[config.mk]
export PLATFORM = asap7
export DESIGN_NAME = fluid_dispense_scheduler
export DESIGN_NICKNAME = d
export VERILOG_FILES = /design/src/rtl/fluid_pkg.sv /design/src/rtl/rr_arbiter.sv /design/src/rtl/fluid_dispense_scheduler.sv
export SDC_FILE = /design/constraint.sdc
export NUM_CORES = 1
export LEC_CHECK = 0
export BUFFER_PORTS_ARGS = -buffer_cell BUFx2_ASAP7_75t_R
export CAP_MARGIN = 5
export CORE_UTILIZATION = 43
export CORNER = TC
export DETAILED_ROUTE_END_ITERATION = 8
export MAX_ROUTING_LAYER = M5
export PLACE_DENSITY = 0.63
export SYNTH_ARGS = -nofsm -noshare
export SYNTH_HDL_FRONTEND = slang
export SYNTH_SLANG_ARGS = --single-unit
[constraint.sdc]
# times in ps, capacitances in fF
create_clock -name clk -period 510 [get_ports clk]
set_clock_uncertainty 15 [all_clocks]
set_input_delay 25.5 -clock clk [delete_from_list [all_inputs] [get_ports clk]]
set_output_delay 25.5 -clock clk [all_outputs]
set_load 0.5 [all_outputs]
[src/rtl/fluid_pkg.sv]
// fluid_pkg: shared fluid codes, reject codes, FSM states and stock width for the dispense scheduler.
package fluid_pkg;
  localparam int STOCK_W = 16;
  localparam logic [1:0] FLUID_WATER   = 2'd0;
  localparam logic [1:0] FLUID_JUICE   = 2'd1;
  localparam logic [1:0] FLUID_CHEM    = 2'd2;
  localparam logic [1:0] FLUID_INVALID = 2'd3;
  localparam logic [1:0] REJ_NONE  = 2'd0;
  localparam logic [1:0] REJ_FLUID = 2'd1;
  localparam logic [1:0] REJ_STOCK = 2'd2;
  localparam logic [1:0] REJ_ZERO  = 2'd3;
  typedef enum logic [1:0] {IDLE, CHECK, POUR, DONE} state_t;
endpackage

[src/rtl/rr_arbiter.sv]
// rr_arbiter: picks the first requesting station at or after ptr (wrapping); one-hot grant plus index.
module rr_arbiter #(
  parameter int N = 4,
  localparam int PW = N > 1 ? $clog2(N) : 1
) (
  input  logic [N-1:0]  req,
  input  logic [PW-1:0] ptr,
  output logic [N-1:0]  grant,
  output logic [PW-1:0] idx,
  output logic          valid
);
  always_comb begin
    grant = '0;
    idx = '0;
    for (int i = N - 1; i >= 0; i--) begin
      if (req[(int'(ptr) + i) % N]) begin
        grant = '0;
        grant[(int'(ptr) + i) % N] = 1'b1;
        idx = PW'((int'(ptr) + i) % N);
      end
    end
  end
  assign valid = |req;
endmodule

[src/rtl/fluid_dispense_scheduler.sv]
// fluid_dispense_scheduler: round-robin shared nozzle with stock check and litre-paced pour.
// Optional DISPENSE_ABORT_EN adds an abort input that ends a pour early, charging whole litres only.
module fluid_dispense_scheduler
  import fluid_pkg::*;
#(
  parameter int N_REQ        = 4,
  parameter int LITRE_CYCLES = 4,
  parameter int STOCK_INIT   = 50
) (
  input  logic                 clk,
  input  logic                 reset,
  input  logic [N_REQ-1:0]     req,
  input  logic [2*N_REQ-1:0]   req_fluid,
  input  logic [8*N_REQ-1:0]   req_vol,
  input  logic                 restock,
`ifdef DISPENSE_ABORT_EN
  input  logic                 abort,
`endif
  output logic [N_REQ-1:0]     grant,
  output logic                 busy,
  output logic                 valve_open,
  output logic [1:0]           fluid_sel,
  output logic [7:0]           litres_done,
  output logic                 done,
  output logic                 reject,
  output logic [1:0]           reject_code,
  output logic [3*STOCK_W-1:0] stock_out
);
  localparam int PW = N_REQ > 1 ? $clog2(N_REQ) : 1;
  localparam int CW = LITRE_CYCLES > 1 ? $clog2(LITRE_CYCLES) : 1;
  state_t r_state, w_nxt;
  logic [PW-1:0] r_ptr, w_idx;
  logic [N_REQ-1:0] w_gnt;
  logic w_valid, w_wrap, w_last, w_abort;
  logic [7:0] r_vol;
  logic [CW-1:0] r_cnt;
  logic [2:0][STOCK_W-1:0] r_stock;
  logic [STOCK_W-1:0] w_avail;
  logic [1:0] w_rej;
  rr_arbiter #(.N(N_REQ)) u_arb (
    .req  (req),
    .ptr  (r_ptr),
    .grant(w_gnt),
    .idx  (w_idx),
    .valid(w_valid)
  );
`ifdef DISPENSE_ABORT_EN
  assign w_abort = abort;
`else
  assign w_abort = 1'b0;
`endif
  assign stock_out = r_stock;
  assign w_wrap = r_state == POUR && r_cnt == CW'(LITRE_CYCLES - 1);
  assign w_last = w_wrap && litres_done + 8'd1 == r_vol;
  assign w_avail = fluid_sel == FLUID_CHEM ? r_stock[2] : fluid_sel == FLUID_JUICE ? r_stock[1] : r_stock[0];
  assign w_rej = fluid_sel == FLUID_INVALID ? REJ_FLUID :
                 r_vol == 8'd0 ? REJ_ZERO :
                 STOCK_W'(r_vol) > w_avail ? REJ_STOCK : REJ_NONE;
  always_comb begin
    w_nxt = IDLE;
    unique case (r_state)
      IDLE:    w_nxt = w_valid ? CHECK : IDLE;
      CHECK:   w_nxt = w_rej != REJ_NONE ? IDLE : POUR;
      POUR:    w_nxt = (w_last || w_abort) ? DONE : POUR;
      default: w_nxt = IDLE;
    endcase
  end
  always_ff @(posedge clk) begin
    if (reset) begin
      r_state <= IDLE;
      r_ptr <= '0;
      r_vol <= '0;
      r_cnt <= '0;
      r_stock <= {3{STOCK_W'(STOCK_INIT)}};
      grant <= '0;
      busy <= 1'b0;
      valve_open <= 1'b0;
      fluid_sel <= '0;
      litres_done <= '0;
      done <= 1'b0;
      reject <= 1'b0;
      reject_code <= '0;
    end else begin
      r_state <= w_nxt;
      busy <= w_nxt != IDLE;
      valve_open <= w_nxt == POUR;
      grant <= r_state == IDLE ? w_gnt : '0;
      done <= r_state == POUR && w_nxt == DONE;
      reject <= r_state == CHECK && w_nxt == IDLE;
      if (r_state == CHECK && w_rej != REJ_NONE) reject_code <= w_rej;
      if (r_state == IDLE && w_valid) begin
        fluid_sel <= req_fluid[2*w_idx +: 2];
        r_vol <= req_vol[8*w_idx +: 8];
        litres_done <= '0;
        r_ptr <= w_idx == PW'(N_REQ - 1) ? '0 : w_idx + 1'b1;
      end else if (w_wrap) begin
        litres_done <= litres_done + 8'd1;
      end
      r_cnt <= (r_state != POUR || w_wrap) ? '0 : r_cnt + 1'b1;
      // restock wins over the old level but a coincident litre is still charged
      for (int f = 0; f < 3; f++)
        r_stock[f] <= (restock ? STOCK_W'(STOCK_INIT) : r_stock[f]) - STOCK_W'(w_wrap && fluid_sel == 2'(f));
    end
  end
endmodule
; Yosys cells after proc, flatten, opt, wreduce, memory -nomap -nowiden
; Index checks and enable logic that the tools add are counted.
[word_totals]
register_bits = 82
latch_bits = 0
mem_bits_rw = 0
mem_bits_ro = 0
in_bits = 47
elab_cells = 117
memories = 0
[classes]
addsub = 9
n_mul = 0
div_mod_pow = 0
magnitude_cmp = 9
eq_ne = 11
n_shift = 2
muxes = 40
bitwise_logic = 4
n_reduce_logical = 27
[op_table]
columns = op, count
row1 = 16-bit 2-to-1 mux, 5
row2 = 16-bit by 1-bit subtractor with 16-bit output, 3
row3 = 32-bit by 6-bit indexed part select with 8-bit output, 1
row4 = 2-bit 2-to-1 mux, 9
row5 = 8-bit by 16-bit greater-than comparator with 1-bit output, 1
row6 = 4-bit 2-to-1 mux, 4
row7 = 2-bit == test (second input constant), 7
row8 = 1-bit logical AND, 13
row9 = 1-bit 2-to-1 mux, 13
row10 = 3-bit by 4-bit < comparator with 1-bit output (second input constant), 3
row11 = 2-bit OR reduction, 6
row12 = 3-bit by 1-bit greater-or-equal comparator with 1-bit output (second input constant), 3
row13 = 8-bit by 1-bit adder with 8-bit output (second input constant), 1
row14 = 1-bit binary-select mux with 2-bit select, 4
row15 = 1-bit demux with 2-bit select, 4
row16 = 8-bit == test, 1
row17 = 8-bit logical NOT, 1
row18 = 8-bit by 4-bit indexed part select with 2-bit output, 1
row19 = 2-bit by 1-bit adder with 2-bit output (second input constant), 3
row20 = 2-bit logical NOT, 3
row21 = 2-bit case mux with 3 select lines, 1
row22 = 2-bit adder (second input constant), 2
row23 = 2-bit by 1-bit == test with 1-bit output (second input constant), 2
row24 = 2-bit nonzero test, 2
row25 = 7 further kinds, 9

; Depth between registers and ports, before layout
; Gate-level depths: netlist of run 1.
[logic_depth]
depth_word = 12
mapped_depth = 10
ltp_nobuf = 8

; By module
; Synthesis of run 1 repeated with hierarchy kept, for this count alone.
[hier_totals]
hier_cells = 677
hier_area_um2 = 79.505
[modules_own_cells]
columns = mod, n_inst, cells_per_inst, area_per_inst_um2
row1 = fluid_dispense_scheduler, 1, 645, 76.268
row2 = rr_arbiter, 1, 32, 3.237

; Least setup slack after synthesis of run 1
; No wires, ideal clock.
[synth_timing]
path_type = register to register
from = register fluid_sel[0]
to = register valve_open
setup_ps = 20.1
arrival_ps = 334.3
path_slack_ps = 140.6
path_stages_with_launch = 10
synth_period_minus_slack_ps = 369.4
path_cell_list = DFFHQNx1 > XNOR2x1 > BUFx6f > AND2x2 > AO221x2 > XNOR2x1 > OR4x1 > OAI21x1 > OA211x2 > OA211x2
[synth_between]
elab_chain_cells = 11
elab_cells_between_ends = 13
classes_between = 1 x order compare / 4 x eq/ne / 7 x mux / 1 x reduce/logical
[synth_rtl]
columns = element, line
row1 = "start, declared", fluid_dispense_scheduler.sv:22  ; output logic [1:0] fluid_sel,
row2 = "start signal, assigned", fluid_dispense_scheduler.sv:92  ; fluid_sel <= req_fluid[2*w_idx +: 2];
row3 = 2-bit by 1-bit == test with 1-bit output, fluid_dispense_scheduler.sv:55  ; assign w_avail = fluid_sel == FLUID_CHEM ? r_stock[2] : fluid_sel == FLUID_JUICE ? r_stock[1] : r_stock[0];
row4 = 16-bit 2-to-1 mux (2 in a row), fluid_dispense_scheduler.sv:55
row5 = 8-bit by 16-bit greater-than comparator with 1-bit output, fluid_dispense_scheduler.sv:58  ; STOCK_W'(r_vol) > w_avail ? REJ_STOCK : REJ_NONE;
row6 = 2-bit 2-to-1 mux, fluid_dispense_scheduler.sv:58
row7 = 2-bit 2-to-1 mux, fluid_dispense_scheduler.sv:57  ; r_vol == 8'd0 ? REJ_ZERO :
row8 = 2-bit 2-to-1 mux (*), fluid_dispense_scheduler.sv:56  ; assign w_rej = fluid_sel == FLUID_INVALID ? REJ_FLUID :
row9 = 2-bit nonzero test (*), fluid_dispense_scheduler.sv:63  ; CHECK: w_nxt = w_rej != REJ_NONE ? IDLE : POUR;
row10 = 2-bit 2-to-1 mux (*), fluid_dispense_scheduler.sv:63
row11 = 2-bit case mux with 3 select lines (*), fluid_dispense_scheduler.sv:61  ; unique case (r_state)
row12 = 2-bit == test (*), fluid_dispense_scheduler.sv:86  ; valve_open <= w_nxt == POUR;
row13 = "end signal, assigned", fluid_dispense_scheduler.sv:77  ; valve_open <= 1'b0;
row14 = "end signal, assigned", fluid_dispense_scheduler.sv:86
row15 = "end, declared", fluid_dispense_scheduler.sv:21  ; output logic valve_open,
; Mark *: on every way between the ends. The rest lies on a longest branch, timed or not.
; A chain may end at the register's enable or synchronous reset.

; Final worst setup path of run 1
; Ends and elaborated chain as after synthesis.

==> results of run 1 <==
## registers in the layout, indices dropped and copies added (netlist names)
name         flops
done             1
r_vol            8
busy             1
fluid_sel        2
reject           1
stock_out       48
grant            4
valve_open       1
reject_code      2
r_cnt            2
litres_done      8
r_state          2
r_ptr            2
## power by group
part | internal (mW) | total [mW] | switching (mW)
clock network | 0.0703 | 0.135 | 0.0650
logic | 0.197 | 0.376 | 0.179
registers | 0.228 | 0.260 | 0.0316
total | 0.495 | 0.771 | 0.276
## tightest hold or removal path, delay by kind of cell
| family | cells | cell delay [ps] |
|---|---|---|
| buffers and inverters | 1 | 15 |
| AOI/OAI and AO/OA | 3 | 60 |
## timing repair
item / in CTS / in global routing
setup buffers: 0 / 0
hold buffers: 13 / 0
endpoints found under the hold margin: 12 / 0
## how the worst max path moves through the flow
stage | cells after the start | from | slack, ps | endpoint
3_5_place_dp | 9 | fluid_sel[0] | 114 | reject_code[0]
4_1_cts | 9 | fluid_sel[0] | 111 | valve_open
3_3_place_gp | 9 | fluid_sel[0] | 121 | reject_code[0]
6_report | 9 | fluid_sel[0] | 105 | valve_open
2_1_floorplan | 9 | fluid_sel[0] | 141 | valve_open
5_1_grt | 9 | fluid_sel[0] | 99 | valve_open
## per-stage QoR
stage / total power [mW] / hold WS [ps] / setup slack, ps
CTS: 0.772 / 1.68 / 111
detailed placement: 0.641 / 38.9 / 114
global placement: 0.636 / 38.6 / 121
global route: 0.797 / 0.691 / 99.2
floorplan: 0.605 / 12.4 / 141
finish: 0.771 / 4.21 / 105
## metal layers
metal / share of wire / track usage / vias to the layer above / routed length [um]
M1: - / - / 2377 / -
M2: 0.42 / 0.214 / 3169 / 720
M3: 0.46 / 0.171 / 291 / 792
M4: 0.089 / 0.0295 / 48 / 152
M5: 0.027 / 0.0221 / 0 / 46
M6: 0 / - / 0 / 0
M7: 0 / - / - / 0
## cells in the final DEF, fill, tap and decap left out, drive strengths merged
| master | netlist | layout |
|---|---|---|
| BUF | 34 | 147 |
| INV | 87 | 87 |
| DFFHQN | 82 | 82 |
| AND2 | 48 | 48 |
| AO21 | 45 | 45 |
| OR3 | 42 | 42 |
| XNOR2 | 41 | 41 |
| AND3 | 38 | 38 |
| OA21 | 33 | 33 |
| OR2 | 24 | 24 |
| NAND2 | 23 | 23 |
| AND4 | 20 | 20 |
| OAI21 | 20 | 20 |
| OA211 | 20 | 20 |
| AOI21 | 19 | 19 |
| AND5 | 12 | 12 |
| NOR2 | 7 | 7 |
| AOI211 | 7 | 7 |
| OR4 | 7 | 7 |
| XOR2 | 5 | 5 |
| AO211 | 3 | 3 |
| AO221 | 3 | 3 |
| AO22 | 2 | 2 |
| NAND3 | 2 | 2 |
| NOR3 | 2 | 2 |
| AO31 | 2 | 2 |
| MAJ | 2 | 2 |
| AO32 | 2 | 2 |
| AOI22 | 1 | 1 |
| OAI22 | 1 | 1 |
## cells by family (layout without fill, tap and decap cells)
logic type | count (synthesis) | after routing | synth area share
AOI/OAI and AO/OA | 158 | 158 | 0.232
and+or+nand+nor | 225 | 225 | 0.271
adders and majority gates | 2 | 2 | 0.00341
DFF | 82 | 82 | 0.311
xor gates and xnor gates | 46 | 46 | 0.0968
buffers and inverters | 121 | 234 | 0.0859
## layout make-up
| class | instances | area (um^2) | area share |
|---|---|---|---|
| clock buffers | 15 | 1.94 | 0.0219 |
| inverters | 87 | 3.86 | 0.0436 |
| multi-input cells | 431 | 46.3 | 0.523 |
| flip-flops and latches | 82 | 23.9 | 0.270 |
| well taps | 98 | 2.86 | 0.0323 |
| repair buffers | 132 | 9.70 | 0.109 |
==> impl_metrics.ini, run 1 <==
[synth]
yosysSeqAreaShare = 0.311
yosysTopAreaCellShare = 0.311
synth.ff_latch_count = 82
yosys-top-cells-area = DFFHQNx1 31%, XNOR2x2 7.7%, AND2x2 5.5%
ys_warn_count = 1
syn_inst = 634
synth.most_common_cell = INVx1
synth_area_per_cell_um2 = 0.121
synth.distinct_cells = 40
synthArstFlopShare = 0
yosys.area.top_type = DFFHQNx1
syn_area_um2 = 76.9
synth_nets = 681
synth-main-ff-cell = DFFHQNx1
synthTopCellsByCount = 84 x INVx1, 82 x DFFHQNx1, 48 x AND2x2

[layout]
diodes = 0
areaGrowthSynthToFinish_pct = 15.3
final_area_um2 = 88.6
final_util = 0.502
num-fill-cells = 916
fin_nets = 790
final_layout_size_suffix_gt1_frac = 0.440
fin_cells = 845

[flow_run]
maxCapViolations = 0

[drt]
drtAntennaViolNets = 0
drt_iter0_drc = 156
dr_total_vias = 5885
wl_um = 1710
wl_per_cell_um = 2.02
dr.pass1.iters = 4
vias_per_cell = 6.96
drc_errors = 0

[worst_setup_path]
cp-start-kind = flip-flop
timing.rr.end = valve_open
crit_chain = BUFx3 > INVx2 > AND2x2 > AO221x1 > XNOR2x2 > OR4x1 > OA21x2 > OA211x2 > OA211x2
r2r_start = fluid_sel[0]
crit_slowest_cell = DFFHQNx1
cp_num_buf_inv = 2
r2r_setup_slack_ps = 105
path_max_fanout = 14
cp_common_cell = OA211x2
criticalPathCategory = flip-flop to flip-flop
worst_path_dominant_cell_family = compound AO/OA/AOI/OAI gates
slowest_delay_ps = 62
ff2ff_path_depth = 9
cp.required_ps = 554
cp-end-kind = flip-flop
cp.arrival_ps = 450

[min_path]
hp-class = primary input to flip-flop
hold_end = r_vol[2]
hold-path-cell-count = 4
hp-start = req_vol[18]

[timing]
max_freq_ghz = 2.47
finalSetupTns_ps = 0
worstMarginPinSlew_ps = 145
period_share = 0.795
relSlewSlack = 0.546
min_period_ps = 405
rsz0062_at_grt = false
setup_violations = 0
maxSlewViolCount = 0
hold_violations = 0

[die]
initial_core_util = 0.436
row_count = 49
fp.dieArea_um2 = 236
core_area_um2 = 176
boundaryPins = 115
die_h_um = 15.4
die_w_um = 15.4

[clock_network]
cts_made_buffers = 9
cts.sinks = 82
tritoncts = done
clock_latency_ps = 65
cts_resized = 0
cts.clk_slew.worst_paths_ps = 25
cts_root_buf = BUFx4
clock_path_buffers = 2
ctsHtreeMaxLevel = 3

[global_routing]
grt_pass1_wl_um = 2700
overflow = 0
grt_max_degree = 49
grt_usage = 0.116
grt_pass1_vias = 5568

[placement]
gp_congestion = 0.624
dpl.hpwl_um = 1320
portBuffers = 114
post-place-cells = 817
post_dp_cell_area_um2 = 85.7

[power_and_ir_drop]
irDropWorstVdd_uv = 2330
p_per_area_nw_per_um2 = 8700
leakage_nw = 85.9

[outcome]
status = complete, no violations
Note: power is estimated with default switching activity, not from simulation.
==> run 2: changes to the inputs <==
--- a/config.mk
+++ b/config.mk
@@ -11,7 +11,7 @@
 export CORNER = TC
 export DETAILED_ROUTE_END_ITERATION = 8
 export MAX_ROUTING_LAYER = M5
-export PLACE_DENSITY = 0.63
+export PLACE_DENSITY = 0.65
 export SYNTH_ARGS = -nofsm -noshare
 export SYNTH_HDL_FRONTEND = slang
 export SYNTH_SLANG_ARGS = --single-unit
==> constraint.sdc (replaced) <==
# times in ps, capacitances in fF
create_clock -name clk -period 340 [get_ports clk]
set_clock_uncertainty 15 [all_clocks]
set_input_delay 17 -clock clk [delete_from_list [all_inputs] [get_ports clk]]
set_output_delay 17 -clock clk [all_outputs]
set_load 0.5 [all_outputs]
==> impl_metrics.ini, run 2 (same netlist as run 1, synthesis figures left out) <==
[worst_setup_path]
crit_slowest_cell = DFFHQNx1
ff2ff_path_depth = 9
slowest_delay_ps = 65
cp-start-kind = flip-flop
worst_path_dominant_cell_family = compound AO/OA/AOI/OAI gates
r2r_setup_slack_ps = -24
cp_num_buf_inv = 1
startpoint = fluid_sel[0]
timing.rr.end = reject_code[0]
r2r_start = fluid_sel[0]
criticalPathCategory = flip-flop to flip-flop
path_max_fanout = 8
cp.required_ps = 387
crit_end = reject_code[0]
crit_chain = XNOR2x1 > BUFx6f > AND2x4 > AO221x1 > XNOR2x2 > OR4x1 > OA211x2 > AO211x2 > AO32x2
cp.depth = 9
cp-end-kind = flip-flop
cp.arrival_ps = 411

[timing]
maxSlewViolCount = 0
min_period_ps = 364
setup_violations = 8
worstMarginPinSlew_ps = 145
relSlewSlack = 0.545
max_freq_ghz = 2.74
hold_violations = 0
rsz0062_at_grt = true
setup_ws_ps = -24.5
period_share = 1.07

[layout]
largest_reg_flops = 48
final_cell_mix = 144 x BUFx2, 84 x INVx1, 82 x DFFHQNx1
final_util = 0.559
final_common_cell = BUFx2
areaGrowthSynthToFinish_pct = 28.2
final_layout_size_suffix_gt1_frac = 0.515
diodes = 0
fin_nets = 889

[placement]
gp_congestion = 0.640
dp_slack_ps = -34.6
portBuffers = 114
dpl.hpwl_um = 1420

[die]
core_area_um2 = 176
row_count = 49
die_w_um = 15.4
die_h_um = 15.4
initial_core_util = 0.436
fp.dieArea_um2 = 236
boundaryPins = 115

[drt]
vias_per_cell = 6.66
dr_total_vias = 6289
dr.pass1.iters = 4
drc_errors = 0
drtAntennaViolNets = 0
wl_per_cell_um = 1.91
wl_um = 1800
drt_iter0_drc = 182

[power_and_ir_drop]
leakage_nw = 104
irDropWorstVdd_uv = 3450
power_mw = 1.27
p_per_area_nw_per_um2 = 12900

[clock_network]
cts_made_buffers = 9
clock_path_buffers = 2
cts_root_buf = BUFx4
tritoncts = done
ctsHtreeMaxLevel = 3
clock_latency_ps = 65
cts.sinks = 82
cts.clk_slew.worst_paths_ps = 24

[global_routing]
grt_pass1_vias = 6156
overflow = 0
grt_util_m3 = 0.199
top_usage_layer = M2
grt_usage = 0.124
grtUsagem4 = 0.0261
gr-usage-m2 = 0.206
grt_pass1_wl_um = 2860
grt_max_degree = 36

[outcome]
violations = negative setup slack
status = complete, but fails checks

[min_path]
hp-class = primary input to flip-flop

[flow_run]
maxCapViolations = 0
## run 2: cell count changes in the layout (fill, tap and decap cells not counted), moves of 2 or more
cell,before,now
AND3x1,37,35
AND2x4,0,4
BUFx6f,0,10
AND2x2,48,44
AND3x4,0,3
AND5x1,12,8
BUFx2,129,144
AND5x2,0,4
BUFx3,5,80
## run 2: area by class of cell
type | instances | area, um^2
clock buffers | 14 | 1.33
well taps | 98 | 2.86
repair buffers | 231 | 18.8
flip-flops and latches | 82 | 23.9
inverters | 87 | 3.92
multi-input cells | 431 | 47.6
fillers | 988 | 77.9
clock inverters | 2 | 0.146
## run 2: timing repair
| action | 4_1_cts | 5_1_grt |
|---|---|---|
| setup endpoints to repair | 21 | 23 |
| pin swaps | 9 | 5 |
| setup buffers | 8 | 3 |
| gates resized for setup | 9 | 8 |
| hold endpoints to repair | 15 | 0 |
| cloned | 0 | 0 |
| hold buffers | 26 | 0 |
## run 2: worst min-delay path by stage
stage,start,slack (ps),depth (start not counted),to
final,reset,3,3,r_ptr[1]
after global routing,req[1],2,5,grant[0]
after CTS,req[1],0.6,5,grant[0]
after detailed placement,req[0],31,2,grant[0]
after global placement,req[0],30,2,grant[0]
after floorplan,req[0],4,1,grant[0]
## run 2: power breakdown
group          internal (mW)  switching (mW)  leakage [nW]
clock network         0.0668          0.0970          1.64
logic                  0.413           0.313          83.9
registers              0.342          0.0371          18.0
## run 2: metal layers
metal,vias up,wire length (um)
M7,-,0
M6,0,0
M5,0,53
M4,51,152
M3,330,896
M2,3336,702
M1,2572,-
## run 2: through the flow
| step | std cells | hold WS, ps | TNS, ps | instance area [um^2] |
|---|---|---|---|---|
| 2_1_floorplan | 634 | 3.85 | -173 | 77.2 |
| 3_3_place_gp | 892 | 30.0 | -196 | 93.0 |
| 3_5_place_dp | 892 | 30.6 | -263 | 93.0 |
| 4_1_cts | 942 | 0.646 | -130 | 97.7 |
| 5_1_grt | 945 | 2.01 | -163 | 98.6 |
| 6_report | 945 | 3.30 | -110 | 98.6 |
## run 2: worst min-delay path, cell delays in order
cell	delay [ps]
BUFx2	14
INVx1	20
OA211x2	45
==> run 3: changes to the inputs <==
--- a/config.mk
+++ b/config.mk
@@ -10,7 +10,6 @@
 export CORE_UTILIZATION = 43
 export CORNER = TC
 export DETAILED_ROUTE_END_ITERATION = 8
-export MAX_ROUTING_LAYER = M5
 export PLACE_DENSITY = 0.65
 export SYNTH_ARGS = -nofsm -noshare
 export SYNTH_HDL_FRONTEND = slang
==> constraint.sdc (replaced) <==
# times in ps, capacitances in fF
create_clock -name clk -period 330 [get_ports clk]
set_clock_uncertainty 15 [all_clocks]
set_input_delay 16.5 -clock clk [delete_from_list [all_inputs] [get_ports clk]]
set_output_delay 16.5 -clock clk [all_outputs]
set_load 0.5 [all_outputs]
==> impl_metrics.ini, run 3 (same netlist as run 1, synthesis figures left out) <==
[timing]
setup_ws_ps = -41.6
min_period_ps = 372
maxSlewViolCount = 0
worstMarginPinSlew_ps = 145
hold_violations = 0
rsz0062_at_grt = true
max_freq_ghz = 2.69
hold_slack_ps = 1.49
period_share = 1.13
setup_violations = 14
relSlewSlack = 0.546

[power_and_ir_drop]
p_per_area_nw_per_um2 = 13100
leakage_nw = 108
power_mw = 1.32
irDropWorstVdd_uv = 3920

[clock_network]
clock_latency_ps = 65
cts_made_buffers = 9
cts.sinks = 82
clock_path_buffers = 2
tritoncts = done
cts_root_buf = BUFx4
ctsHtreeMaxLevel = 3
cts.clk_slew.worst_paths_ps = 25

[worst_setup_path]
path_max_fanout = 6
cp_num_buf_inv = 1
crit_slowest_cell = DFFHQNx1
slowest_delay_ps = 64
worst_path_dominant_cell_family = compound AO/OA/AOI/OAI gates
cp_common_cell = OA211x2
cp.required_ps = 376
cp-start-kind = flip-flop
r2r_setup_slack_ps = -42
crit_chain = XNOR2x1 > BUFx6f > AND2x2 > AO221x1 > XNOR2x2 > OR4x1 > OA21x2 > OA211x2 > OA211x2
criticalPathCategory = flip-flop to flip-flop
cp-end-kind = flip-flop
cp.arrival_ps = 417

[die]
initial_core_util = 0.436
core_area_um2 = 176
fp.dieArea_um2 = 236
die_h_um = 15.4
die_w_um = 15.4
boundaryPins = 115
row_count = 49

[outcome]
status = complete, but fails checks
violations = negative setup slack

[drt]
dr_total_vias = 6415
drtAntennaViolNets = 0
drc_errors = 0
drt_iter0_drc = 175
dr.pass1.iters = 4
vias_per_cell = 6.69
wl_per_cell_um = 1.89
wl_um = 1810

[layout]
final_layout_size_suffix_gt1_frac = 0.530
final_cell_mix = 145 x BUFx2, 87 x BUFx3, 82 x DFFHQNx1
num-fill-cells = 911
final-seq-area_um2 = 23.9
diodes = 0
multiInputGateArea_um2 = 48.1
areaGrowthSynthToFinish_pct = 31.3
largest_reg_flops = 48
final_common_cell = BUFx2
fin_nets = 905

[global_routing]
grt_usage = 0.0947
grt_pass1_vias = 6020
overflow = 0
grt_pass1_wl_um = 2870
grt_max_degree = 38

[placement]
portBuffers = 114
dpl.hpwl_um = 1390
gp_congestion = 0.580

[min_path]
hp-class = primary input to flip-flop

[flow_run]
maxCapViolations = 0
==> run 3: final cells by class <==
cell class,count,area share
clock buffer,12,0.0130
clock inverter,2,0.00145
inverter,87,0.0395
multi-input combinational,431,0.477
sequential,82,0.237
tap,98,0.0283
timing repair buffer,246,0.203
timing repair inverter,1,0.000867
==> run 3: path summary, 6_finish.rpt <==
kind | startpoint | to | cells after the start
worst max-delay path | fluid_sel[0] | valve_open | 9
worst min-delay path | reset | r_ptr[1] | 3
worst max register to register | fluid_sel[0] | valve_open | 9
worst min register to register | stock_out[47] | stock_out[47] | 2
==> run 3: routing by layer <==
metal | wire length [um] | global-route usage | up-vias
M1 | - | - | 2603
M2 | 705 | 0.212 | 3411
M3 | 878 | 0.188 | 347
M4 | 178 | 0.0342 | 54
M5 | 50 | 0.0275 | 0
M6 | 0 | 0 | 0
M7 | 0 | 0 | -
==> run 3: per-stage QoR <==
stage          instance area, um^2  utilization  instances  setup slack [ps]  TNS (ps)
2_1_floorplan                 77.2            -        634             -35.9      -335
6_report                       101        0.572        959             -41.6      -284
5_1_grt                        101        0.572        959             -47.6      -375
3_5_place_dp                  93.4        0.529        897             -52.8      -617
3_3_place_gp                  93.4        0.529        897             -47.2      -507
4_1_cts                       99.5        0.564        951             -41.1      -211
==> run 3: power breakdown <==
group | switching (mW) | internal (mW)
Sequential | 0.0356 | 0.353
Combinational | 0.332 | 0.428
Clock | 0.0992 | 0.0728
==> run 3: repair_timing <==
action	4_1_cts	5_1_grt
setup endpoints to repair	29	16
pin swaps	5	23
hold endpoints to repair	17	0
cloned	1	0
gates resized for setup	21	11
setup buffers	9	8
hold buffers	30	0
==> run 3: worst reg2reg max path, stage by stage (launching register included) <==
cell      delay, ps
DFFHQNx1         64
XNOR2x1          36
BUFx6f           28
AND2x2           22
AO221x1          37
XNOR2x2          31
OR4x1            39
OA21x2           29
OA211x2          36
OA211x2          33
